--- src/rtl/ber_accumulator.sv ---
// ber_accumulator
// Gathers word, bit and error totals from a PRBS checker over a measurement
// window. A run is started with a one-cycle start pulse. The block then waits
// for checker lock, with a timeout. Once locked it accumulates qualified words
// until one of four things ends the run: the window completes, lock is lost,
// the run is aborted, or the lock wait times out. The totals and a status
// code are then held in REPORT until the consumer accepts them.
module ber_accumulator #(
  parameter int WIDTH   = 8,
  parameter int CNT_W   = 48,
  parameter int WIN_W   = 32,
  parameter int LOCK_TO = 1024
) (
  input  logic             clk,
  input  logic             reset,
  input  logic             en,
  input  logic             lock,
  input  logic [WIDTH:0]   err_num,
  input  logic             start,
  input  logic             abort,
  input  logic [WIN_W-1:0] window_len,
  output logic             busy,
  output logic             res_valid,
  input  logic             res_ready,
  output logic [WIN_W-1:0] word_cnt,
  output logic [CNT_W-1:0] bit_cnt,
  output logic [CNT_W-1:0] err_cnt,
  output logic [1:0]       status
);

  // The timeout counter only has to reach LOCK_TO-1. The run leaves
  // WAIT_LOCK on that cycle whatever else happens.
  localparam int TO_W = (LOCK_TO > 1) ? $clog2(LOCK_TO) : 1;
  localparam logic [TO_W-1:0] TO_LAST  = TO_W'(LOCK_TO - 1);
  localparam logic [TO_W-1:0] TO_ONE   = TO_W'(1);
  localparam logic [CNT_W:0]  BIT_STEP = (CNT_W + 1)'(WIDTH);
  localparam logic [WIN_W:0]  WORD_ONE = (WIN_W + 1)'(1);

  localparam logic [1:0] STAT_OK      = 2'b00;
  localparam logic [1:0] STAT_TIMEOUT = 2'b01;
  localparam logic [1:0] STAT_LOST    = 2'b10;
  localparam logic [1:0] STAT_ABORT   = 2'b11;

  typedef enum logic [1:0] {
    ST_IDLE      = 2'd0,
    ST_WAIT_LOCK = 2'd1,
    ST_MEASURE   = 2'd2,
    ST_REPORT    = 2'd3
  } state_t;

  state_t           state_reg;
  state_t           state_next;
  logic [WIN_W-1:0] window_len_reg;
  logic [WIN_W-1:0] word_cnt_reg;
  logic [CNT_W-1:0] bit_cnt_reg;
  logic [CNT_W-1:0] err_cnt_reg;
  logic [1:0]       status_reg;
  logic [1:0]       status_next;
  logic [TO_W-1:0]  to_cnt_reg;

  logic             accept_start;
  logic             count_word;
  logic             load_status;

  // The sums carry one extra bit. A set top bit means the counter would
  // wrap, so the counter saturates at all-ones instead.
  logic [WIN_W:0]   word_sum;
  logic [CNT_W:0]   bit_sum;
  logic [CNT_W:0]   err_sum;
  logic             window_done;
  logic             lock_timeout;

  assign word_sum = {1'b0, word_cnt_reg} + WORD_ONE;
  assign bit_sum  = {1'b0, bit_cnt_reg} + BIT_STEP;
  assign err_sum  = {1'b0, err_cnt_reg} + (CNT_W + 1)'(err_num);

  // The word being counted this cycle is the last one of the window. A
  // zero window length means the run is continuous.
  assign window_done  = (window_len_reg != '0) && (word_sum == {1'b0, window_len_reg});
  assign lock_timeout = (to_cnt_reg == TO_LAST);

  // State register
  always_ff @(posedge clk) begin
    if (reset) begin
      state_reg <= ST_IDLE;
    end else begin
      state_reg <= state_next;
    end
  end

  // Next-state logic. In the active states, abort is checked first, then
  // lock, then the word itself.
  always_comb begin
    state_next   = state_reg;
    accept_start = 1'b0;
    count_word   = 1'b0;
    load_status  = 1'b0;
    status_next  = STAT_OK;
    case (state_reg)
      ST_IDLE: begin
        if (start) begin
          accept_start = 1'b1;
          state_next   = ST_WAIT_LOCK;
        end
      end
      ST_WAIT_LOCK: begin
        if (abort) begin
          load_status = 1'b1;
          status_next = STAT_ABORT;
          state_next  = ST_REPORT;
        end else if (lock) begin
          state_next = ST_MEASURE;
        end else if (lock_timeout) begin
          load_status = 1'b1;
          status_next = STAT_TIMEOUT;
          state_next  = ST_REPORT;
        end
      end
      ST_MEASURE: begin
        if (abort) begin
          load_status = 1'b1;
          status_next = STAT_ABORT;
          state_next  = ST_REPORT;
        end else if (!lock) begin
          load_status = 1'b1;
          status_next = STAT_LOST;
          state_next  = ST_REPORT;
        end else if (en) begin
          count_word = 1'b1;
          if (window_done) begin
            load_status = 1'b1;
            status_next = STAT_OK;
            state_next  = ST_REPORT;
          end
        end
      end
      ST_REPORT: begin
        if (res_ready) begin
          state_next = ST_IDLE;
        end
      end
      default: state_next = ST_IDLE;
    endcase
  end

  // Output decode from the state register
  always_comb begin
    busy      = 1'b0;
    res_valid = 1'b0;
    case (state_reg)
      ST_WAIT_LOCK, ST_MEASURE: busy      = 1'b1;
      ST_REPORT:                res_valid = 1'b1;
      default: ;
    endcase
  end

  // Accumulators, latched window, lock timeout and status. The results
  // stay put in REPORT and IDLE until the next accepted start clears them.
  always_ff @(posedge clk) begin
    if (reset) begin
      window_len_reg <= '0;
      word_cnt_reg   <= '0;
      bit_cnt_reg    <= '0;
      err_cnt_reg    <= '0;
      status_reg     <= STAT_OK;
      to_cnt_reg     <= '0;
    end else if (accept_start) begin
      window_len_reg <= window_len;
      word_cnt_reg   <= '0;
      bit_cnt_reg    <= '0;
      err_cnt_reg    <= '0;
      status_reg     <= STAT_OK;
      to_cnt_reg     <= '0;
    end else begin
      if ((state_reg == ST_WAIT_LOCK) && !lock_timeout) begin
        to_cnt_reg <= to_cnt_reg + TO_ONE;
      end
      if (count_word) begin
        word_cnt_reg <= word_sum[WIN_W] ? '1 : word_sum[WIN_W-1:0];
        bit_cnt_reg  <= bit_sum[CNT_W]  ? '1 : bit_sum[CNT_W-1:0];
        err_cnt_reg  <= err_sum[CNT_W]  ? '1 : err_sum[CNT_W-1:0];
      end
      if (load_status) begin
        status_reg <= status_next;
      end
    end
  end

  assign word_cnt = word_cnt_reg;
  assign bit_cnt  = bit_cnt_reg;
  assign err_cnt  = err_cnt_reg;
  assign status   = status_reg;

endmodule

--- config.mk ---
export PLATFORM = ihp-sg13g2
export DESIGN_NAME = ber_accumulator
export DESIGN_NICKNAME = d
export VERILOG_FILES = /design/src/rtl/ber_accumulator.sv
export SDC_FILE = /design/constraint.sdc
export NUM_CORES = 1
export LEC_CHECK = 0
export BUFFER_PORTS_ARGS = -buffer_cell sg13g2_buf_2
export CORE_MARGIN = 25
export CORE_UTILIZATION = 51
export CTS_CLUSTER_DIAMETER = 40
export DETAILED_ROUTE_END_ITERATION = 8
export GPL_TIMING_DRIVEN = 0
export PLACE_DENSITY = 0.74
export SYNTH_ARGS = -nofsm -noshare
export SYNTH_HDL_FRONTEND = slang
export SYNTH_SLANG_ARGS = --single-unit
--- constraint.sdc ---
create_clock -name clk -period 2.4 [get_ports clk]
set_clock_uncertainty 0.05 [all_clocks]
set_input_delay 0.36 -clock clk [delete_from_list [all_inputs] [get_ports clk]]
set_output_delay 0.36 -clock clk [all_outputs]
set_load 0.03 [all_outputs]
Word level (Yosys, flattened, before mapping)
Index checks and enable logic that the tools add are counted.
{"block": "word_totals", "ff_bits": 174, "input_bits": 48, "out_inout_bits": 132, "word_cells": 64}
{"block": "op_classes", "add_sub_neg": 4, "eq_ne": 10, "n_mux": 35, "n_reduce_logical": 8}
{"op": "$mux 48", "n": 2}
{"op": "$add 48x4->49 const B", "n": 1}
{"op": "$add 48x9->49", "n": 1}
{"op": "$add 32x1->33 const B", "n": 1}
{"op": "$eq 33x32->1", "n": 1}
{"op": "$mux 32", "n": 1}
{"op": "$reduce_bool 32->1", "n": 1}
{"op": "$mux 2", "n": 12}
{"op": "$mux 1", "n": 17}
{"op": "$ne 4x4->1 const B", "n": 3}
{"op": "$add 10x1->10 const B", "n": 1}
{"op": "$eq 10x10->1 const B", "n": 1}
{"op": "$pmux 2 s4", "n": 1}
{"op": "$reduce_and 5->1", "n": 1}
{"op": "$eq 2x2->1 const B", "n": 2}
{"op": "$ne 2x2->1 const B", "n": 2}
{"op": "$pmux 2 s2", "n": 1}
{"op": "$reduce_or 2->1", "n": 2}
{"op": "$eq 2x1->1 const B", "n": 1}
{"op": "$logic_and 1x1->1", "n": 2}
{"op": "$logic_not 2->1", "n": 1}
{"op": "$pmux 1 s2", "n": 1}
{"op": "$logic_not 1->1", "n": 1}

Depth between registers and ports, before layout
Gate-level depths: netlist of the first run.
{"block": "logic_depth", "depth_word": 8, "depth_mapped": 12, "ltp_nobuf": 8}

Worst setup path before layout of the first run
No wires, ideal clock.
{"block": "synth_timing", "path_kind": "register -> register", "from": "register err_cnt_reg[15] (netlist: err_cnt[15])", "to": "register err_cnt_reg[44] (netlist: err_cnt[44])", "setup_ns": 0.117, "arrival_ns": 1.747, "required_time_ns": 2.233, "slack_ns": 0.486, "stages_incl_launch_ff": 12, "n_path_buf": 3, "synth_period_minus_slack_ns": 1.914, "cell_sequence": "dfrbpq_1 -> and4_1 -> buf_2 -> nand3_1 -> or3_1 -> buf_4 -> or2_1 -> or2_1 -> buf_2 -> nor4_1 -> mux2_1 -> and2_1"}
{"block": "synth_between", "elab_chain_cells": 2}
{"item": "from (decl)", "line_no": "56", "text": "logic [CNT_W-1:0] err_cnt_reg;"}
{"item": "from (signal assigned)", "line_no": "181", "text": "err_cnt_reg <= err_sum[CNT_W] ? '1 : err_sum[CNT_W-1:0];"}
{"item": "$add 48x9->49", "line_no": "75", "text": "assign err_sum = {1'b0, err_cnt_reg} + (CNT_W + 1)'(err_num);"}
{"item": "$mux 48", "line_no": "181"}
No other way between the ends.
A chain may end at the register's enable or synchronous reset.

Worst setup path in the final report of the first run
{"block": "layout_timing", "from": "register word_cnt_reg[6] (netlist: word_cnt[6])", "to": "register word_cnt_reg[8] (netlist: word_cnt[8])"}
{"block": "layout_between", "elab_chain_cells": 2}
{"item": "from (decl)", "line_no": "54", "text": "logic [WIN_W-1:0] word_cnt_reg;"}
{"item": "from (signal assigned)", "line_no": "179", "text": "word_cnt_reg <= word_sum[WIN_W] ? '1 : word_sum[WIN_W-1:0];"}
{"item": "$add 32x1->33", "line_no": "73", "text": "assign word_sum = {1'b0, word_cnt_reg} + WORD_ONE;"}
{"item": "$mux 32", "line_no": "179"}
No other way between the ends.

==> metrics.md, run 1 <==
| Metric | Value |
|---|---|
| Routability Congestion | 0.544 |
| Total die area | 57500 µm² |
| Area contributors post-synth | sg13g2_dfrbpq_1 (46%), sg13g2_a21oi_1 (6.7%), sg13g2_xnor2_1 (4.7%) |
| Antenna violations before repair | 0 |
| CP required | 2560 ps |
| CP max-delay cell | sg13g2_or4_1 |
| IO buf count | 176 |
| Top-Level Pins | 180 |
| Clk sinks | 172 |
| Number of global-route vias before repair | 9582 |
| Sum of routed wire segments on Metal2 | 22200 µm |
| Clock Tree Root | sg13g2_buf_8 |
| Clk network pwr share | 40.3% |
| Endpoints failing hold | 0 |
| Post-synth cell types | 34 |
| Path class of the lowest-slack min-delay path | primary input to flip-flop |
| Highest Clock Rate | 452 MHz |
| Transition at the pin with the smallest max-transition slack | 366 ps |
| Vertical die dimension | 240 µm |
| Buf+Inv Stages, Crit Path | 6 |
| DRC errors left | 0 |
| Gate count of the mapped netlist | 1202 |
| 1st-iter DRT viols | 681 |
| Total Nets Final | 1702 |
| Cell area after synthesis | 18400 µm² |
| Total Routing Usage GR | 9.89% |
| Yosys warns | 1 |
| Post-detailed-route via-to-cell ratio | 5.85 |
| Switching power summed over all nets | 1230 µW |
| Metal3 WL post-DR | 19600 µm |
| Family with the most delay on the worst path | buffers and inverters |
| Routed wire length per instance | 26.4 µm |
| Slew Limit Headroom | 85.4% |
| Synth top area share | 45.9% |
| Power Density | 315 nW/µm² |
| Failing checks | max-fanout violations |
| Portion of total power attributed to sequential cells | 54.4% |
| Setup repair after global routing missed its margin | false |
| Max FFs per register | 48 |
| Number of max-fanout violations in the final report | 1 |
| Leakage dissipation | 0.860 µW |
| Total Routed Length | 43900 µm |
| Largest area contributor in the netlist | sg13g2_dfrbpq_1 |
| Most prevalent standard cell on the critical path | sg13g2_buf_2 |
| Final period util | 92.2% |
| Inserted Clock Buffers | 49 |
| Data arrival time at the worst-slack endpoint | 2380 ps |
| Number of nets with antenna violations after detailed routing | 0 |
| H-tree depth reported by CTS | 5 |
| Pin count of the biggest net entering global routing | 17 |
| Logic gate share of total power | 5.2% |
| Router iterations before antenna repair | 5 |
| Final non-filler cell total | 1664 |
| Maximum fanout along the worst path | 8 |
| HPWL reported at the end of detailed placement | 34700 µm |
| Initial Utilization | 52.4% |
| Worst-case vdd ir drop | 8.95 mV |
| Amount of wire on Metal4 after detailed routing | 2060 µm |
| Synth Register Bits | 172 |
| Width of the chip | 240 µm |
| Critical path, cell by cell | buf_2 -> nand4_1 -> buf_2 -> or4_1 -> or4_1 -> nor2_1 -> a21oi_1 -> buf_2 -> buf_2 -> buf_2 -> buf_1 -> a221oi_1 |
| Sequential-to-total area share from yosys stat | 45.9% |
| Total global routing overflow | 0 |
| Biggest cell delay along the critical path | 230 ps |
| Average size of a mapped cell | 15.3 µm² |
| Post-CTS clock slew at the launch and capture registers of the worst setup and hold paths | 30 ps |
| TritonCTS clock tree | done |
| Proportion of layout cells with a drive suffix above 1 | 16.8% |
| First-pass GRT wire length | 66700 µm |
| Maxcap violations | 0 |
| Area growth, synth to finish | 26.2% |
| Number of max-slew violations in the final report | 0 |
| N_taps | 0 |
| Internal portion of total power | 6070 µW |
| Final period demand of the worst path | 2210 ps |
| Critical path endpoint category | flip-flop |
| CTS Hold Buffers Added | 0 |
| Row count | 49 |
| Clock tree buffer depth | 3 |
| Setup CP Type | flip-flop to flip-flop |
| Dpl cells | 1599 |
| Outcome | complete, but fails checks |
| Total inserted antenna cells | 0 |
| Endpoints failing setup | 0 |
| Type of element launching the critical path | flip-flop |
| Core area | 35000 µm² |
| Post-layout total power | 7310 µW |
| Sw frac | 16.9% |
| Clock insertion delay at the later pin of the skew report | 370 ps |
| Total number of vias | 9729 |
==> layout make-up <==
cell class | instances | area, µm²
Multi-Input combinational cell | 868 | 8740
Tie cell | 172 | 1250
Buffer | 94 | 827
Sequential cell | 172 | 8430
Inverter | 67 | 365
Clock inverter | 12 | 65.3
Clock buffer | 49 | 1500
Fill cell | 1790 | 11900
Timing Repair Buffer | 230 | 2000
==> path summary, 6_finish.rpt <==
kind                                                from                               to  slack [ps]  depth (start not counted)
worst max-delay path            word_cnt[6]$_SDFFE_PP0P_         word_cnt[8]$_SDFFE_PP0P_         190                         12
worst min-delay path                      window_len[13]  window_len_reg[13]$_SDFFE_PP0P_         110                          3
worst max register to register  word_cnt[6]$_SDFFE_PP0P_         word_cnt[8]$_SDFFE_PP0P_         190                         12
worst min register to register  err_cnt[22]$_SDFFE_PP0P_         err_cnt[22]$_SDFFE_PP0P_         250                          2
==> worst register-to-register path, stage delays in order, from the launching register on <==
cell             delay, ps
sg13g2_dfrbpq_1        220
sg13g2_buf_2           130
sg13g2_nand4_1         120
sg13g2_buf_2           150
sg13g2_or4_1           220
sg13g2_or4_1           230
sg13g2_nor2_1          100
sg13g2_a21oi_1         100
sg13g2_buf_2           110
sg13g2_buf_2           150
sg13g2_buf_2           120
sg13g2_buf_1           160
sg13g2_a221oi_1        210
==> routing by layer <==
metal / up-vias / share of wire, % / GRT usage (%)
Metal5: - / 0 / 0
Metal4: 0 / 4.7 / 0.622
Metal3: 289 / 45 / 15.6
Metal2: 4401 / 51 / 24.3
Metal1: 5039 / - / -
==> placed cells by master, fill, tap and decap left out, drive strengths merged <==
cell type,n
xnor2,60
nor2b,19
or3,6
or4,6
mux2,11
nor2,86
nand3,53
xor2,34
tiehi,172
nand3b,5
a22oi,7
and4,18
dfrbpq,172
nor3,60
a21o,5
a21oi,136
and2,38
buf,373
inv,79
nor4,31
nand2b,19
or2,11
and3,14
nand2,118
o21ai,71
a221oi,30
nand4,30
==> kinds of logic (layout without fill, tap and decap cells) <==
logic type             after synthesis  count (layout)  synth area share [%]
AO/OA/AOI/OAI                      249             249                  13.4
XOR/XNOR                            94              94                  7.43
buffers and inverters              161             452                  6.48
flip-flops                         172             172                  45.9
multiplexers                        11              11                  1.09
other                                1             172                0.0395
AND/OR/NAND/NOR                    514             514                  25.7
==> stage by stage <==
stage | TNS (ps) | hold slack (ps) | setup slack [ps] | util, % | area [µm²]
4_1_cts | 0 | 79.6 | 48.4 | 66.0 | 23100
3_5_place_dp | -534 | 242 | -88.0 | 61.6 | 21600
2_1_floorplan | 0 | 220 | 486 | - | 19600
6_report | 0 | 109 | 187 | 66.2 | 23200
3_3_place_gp | 0 | 239 | 172 | 60.5 | 21200
5_1_grt | 0 | 84.9 | 37.2 | 66.2 | 23200
==> power groups by stage <==
| stage | registers, µW | clock network, µW | logic [µW] |
|---|---|---|---|
| CTS | 3980 | 2980 | 376 |
| global placement | 4010 | 0 | 342 |
| floorplan | 4010 | 0 | 228 |
| detailed placement | 4010 | 0 | 374 |
| global route | 3980 | 3110 | 426 |
| finish | 3980 | 2950 | 382 |
==> Yosys cell counts (all sizes together) <==
library cell / n
a21o: 5
a21oi: 136
a221oi: 30
a22oi: 7
and2: 38
and3: 14
and4: 18
buf: 94
dfrbpq: 172
inv: 67
mux2: 11
nand2: 118
nand2b: 19
nand3: 53
nand3b: 5
nand4: 30
nor2: 86
nor2b: 19
nor3: 60
nor4: 31
o21ai: 71
or2: 11
or3: 6
or4: 6
tiehi: 1
xnor2: 60
xor2: 34
==> what timing repair did <==
item	CTS	global route
resized for setup	1	6
cloned	0	0
pin swaps	0	1
setup endpoints to repair	2	37
setup buffers	0	3
Note: power is estimated with default switching activity, not from simulation.
==> run 2, diff against run 1 <==
--- a/config.mk
+++ b/config.mk
@@ -12,6 +12,8 @@
 export DETAILED_ROUTE_END_ITERATION = 8
 export GPL_TIMING_DRIVEN = 0
 export PLACE_DENSITY = 0.74
+export RECOVER_POWER = 50
+export SLEW_MARGIN = 10
 export SYNTH_ARGS = -nofsm -noshare
 export SYNTH_HDL_FRONTEND = slang
 export SYNTH_SLANG_ARGS = --single-unit
==> run 2 against run 1 <==
Setup slack worse by 13 ps. Cell count stayed put. Worst hold slack hardly changed. The flow still finishes with violations (max-fanout violations). Flip-flop and latch count stayed put. Wire length is 0.28% lower.
==> metrics.md, run 2 (same netlist as run 1, synthesis figures left out) <==
| Metric | Value |
|---|---|
| Sum of routed wire segments on Metal2 | 22500 µm |
| Post-CTS clock slew at the launch and capture registers of the worst setup and hold paths | 30 ps |
| CP max-delay cell | sg13g2_nor4_1 |
| Type of element launching the critical path | flip-flop |
| Most frequent cells in the layout | sg13g2_buf_1 (242), sg13g2_dfrbpq_1 (172), sg13g2_tiehi (172) |
| Outcome | complete, but fails checks |
| Metal3 WL post-DR | 19400 µm |
| Critical path, cell by cell | buf_1 -> buf_1 -> nor2b_2 -> and3_1 -> buf_1 -> buf_2 -> a22oi_1 -> buf_2 -> buf_8 -> buf_1 -> nor4_1 -> mux2_1 -> and2_1 |
| Pin count of the biggest net entering global routing | 17 |
| Row count | 49 |
| IO buf count | 176 |
| Maxcap violations | 0 |
| Number of nets with antenna violations after detailed routing | 0 |
| Endpoints failing hold | 0 |
| TritonCTS clock tree | done |
| Setup CP Type | flip-flop to flip-flop |
| Buf+Inv Stages, Crit Path | 7 |
| Fill count | 1861 |
| Hold slack | 109 ps |
| Failing checks | max-fanout violations |
| Biggest cell delay along the critical path | 220 ps |
| Number of max-slew violations in the final report | 0 |
| Inserted Clock Buffers | 49 |
| Aggregate negative setup slack | 0 ps |
| Leakage dissipation | 0.855 µW |
| Antenna violations before repair | 0 |
| Family with the most delay on the worst path | buffers and inverters |
| Clock tree buffer depth | 3 |
| Post-detailed-route via-to-cell ratio | 5.81 |
| Vertical die dimension | 240 µm |
| Router iterations before antenna repair | 4 |
| Routed wire length per instance | 26.3 µm |
| HPWL reported at the end of detailed placement | 34700 µm |
| Maximum fanout along the worst path | 8 |
| Area growth, synth to finish | 24.9% |
| Amount of wire on Metal4 after detailed routing | 1830 µm |
| CP required | 2600 ps |
| Placed cell area | 21600 µm² |
| Multi-input gate area | 8740 µm² |
| N_taps | 0 |
| Total Nets Final | 1702 |
| Endpoints failing setup | 0 |
| Total inserted antenna cells | 0 |
| Path class of the lowest-slack min-delay path | primary input to flip-flop |
| Most prevalent standard cell on the critical path | sg13g2_buf_1 |
| Slew Limit Headroom | 86.1% |
| Register area | 8430 µm² |
| Routability Congestion | 0.544 |
| Cell area after layout | 22900 µm² |
| Setup repair after global routing missed its margin | false |
| DRC errors left | 0 |
| Clk sinks | 172 |
| Total Routed Length | 43700 µm |
| Final period util | 92.8% |
| Clock Tree Root | sg13g2_buf_8 |
| Transition at the pin with the smallest max-transition slack | 349 ps |
| Core area | 35000 µm² |
| First-pass GRT wire length | 66700 µm |
| Final period demand of the worst path | 2230 ps |
| Worst-case vdd ir drop | 7.53 mV |
| Data arrival time at the worst-slack endpoint | 2430 ps |
| Total global routing overflow | 0 |
| H-tree depth reported by CTS | 5 |
| Width of the chip | 240 µm |
| Number of global-route vias before repair | 9582 |
| Top-Level Pins | 180 |
| Power Density | 318 nW/µm² |
| Total Routing Usage GR | 9.89% |
| 1st-iter DRT viols | 710 |
| Initial Utilization | 52.4% |
| Highest Clock Rate | 449 MHz |
| Critical path endpoint category | flip-flop |
| Max FFs per register | 48 |
| Number of max-fanout violations in the final report | 1 |
| Total die area | 57500 µm² |
| Proportion of layout cells with a drive suffix above 1 | 8.95% |
| Most frequent standard cell in the layout excluding fill and tap cells | sg13g2_buf_1 |
| Clock insertion delay at the later pin of the skew report | 370 ps |
| Total number of vias | 9669 |
## run 2: per-layer routing
metal	vias up	global-route usage, %	share of wire, %
Metal5	-	0	0.10
Metal4	5	0.622	4.2
Metal3	265	15.6	44
Metal2	4358	24.3	51
Metal1	5041	-	-
## run 2: through the flow
step,std cells,setup slack (ps),utilization (%),total power (µW)
after floorplan,1373,486,-,4240
after global placement,1549,172,60.5,4350
after detailed placement,1599,-88.0,61.6,4390
after CTS,1660,48.4,66.0,7330
after global routing,1664,28.8,65.5,7510
final,1664,173,65.5,7300
## run 2: layout make-up
type	count	share of cell area, %
clock inverters	12	0.285
plain buffers	94	3.60
tie cells	172	5.44
clock buffers	49	6.56
repair buffers	230	7.67
inverters	67	1.59
flip-flops and latches	172	36.7
multi-input cells	868	38.1
## run 2: report_power, final
part	switching (µW)	internal [µW]
clock network	954	1990
logic	249	131
registers	29.7	3950
total	1230	6070
## run 2: worst register-to-register path: cells and delay by family (launching register included)
family                 cells  stage delay [ps]
buffers and inverters      7              900
and+or+nand+nor            4              670
muxes                      1              220
DFF                        1              170
AOI/OAI and AO/OA          1              100
## run 2: worst paths after layout
kind	start	to	slack, ps	cells after the start
setup reg to reg	state_reg[1]$_SDFFE_PP0P_	err_cnt[44]$_SDFFE_PP0P_	170	13
setup / recovery	state_reg[1]$_SDFFE_PP0P_	err_cnt[44]$_SDFFE_PP0P_	170	13
hold / removal	window_len[13]	window_len_reg[13]$_SDFFE_PP0P_	110	3
hold reg to reg	err_cnt[27]$_SDFFE_PP0P_	err_cnt[27]$_SDFFE_PP0P_	250	2
## run 2: timing repair
action                     CTS  global route
resized for setup            1             6
hold buffers                 0             0
setup buffers                0             3
setup endpoints to repair    2            37
pin swaps                    0             1
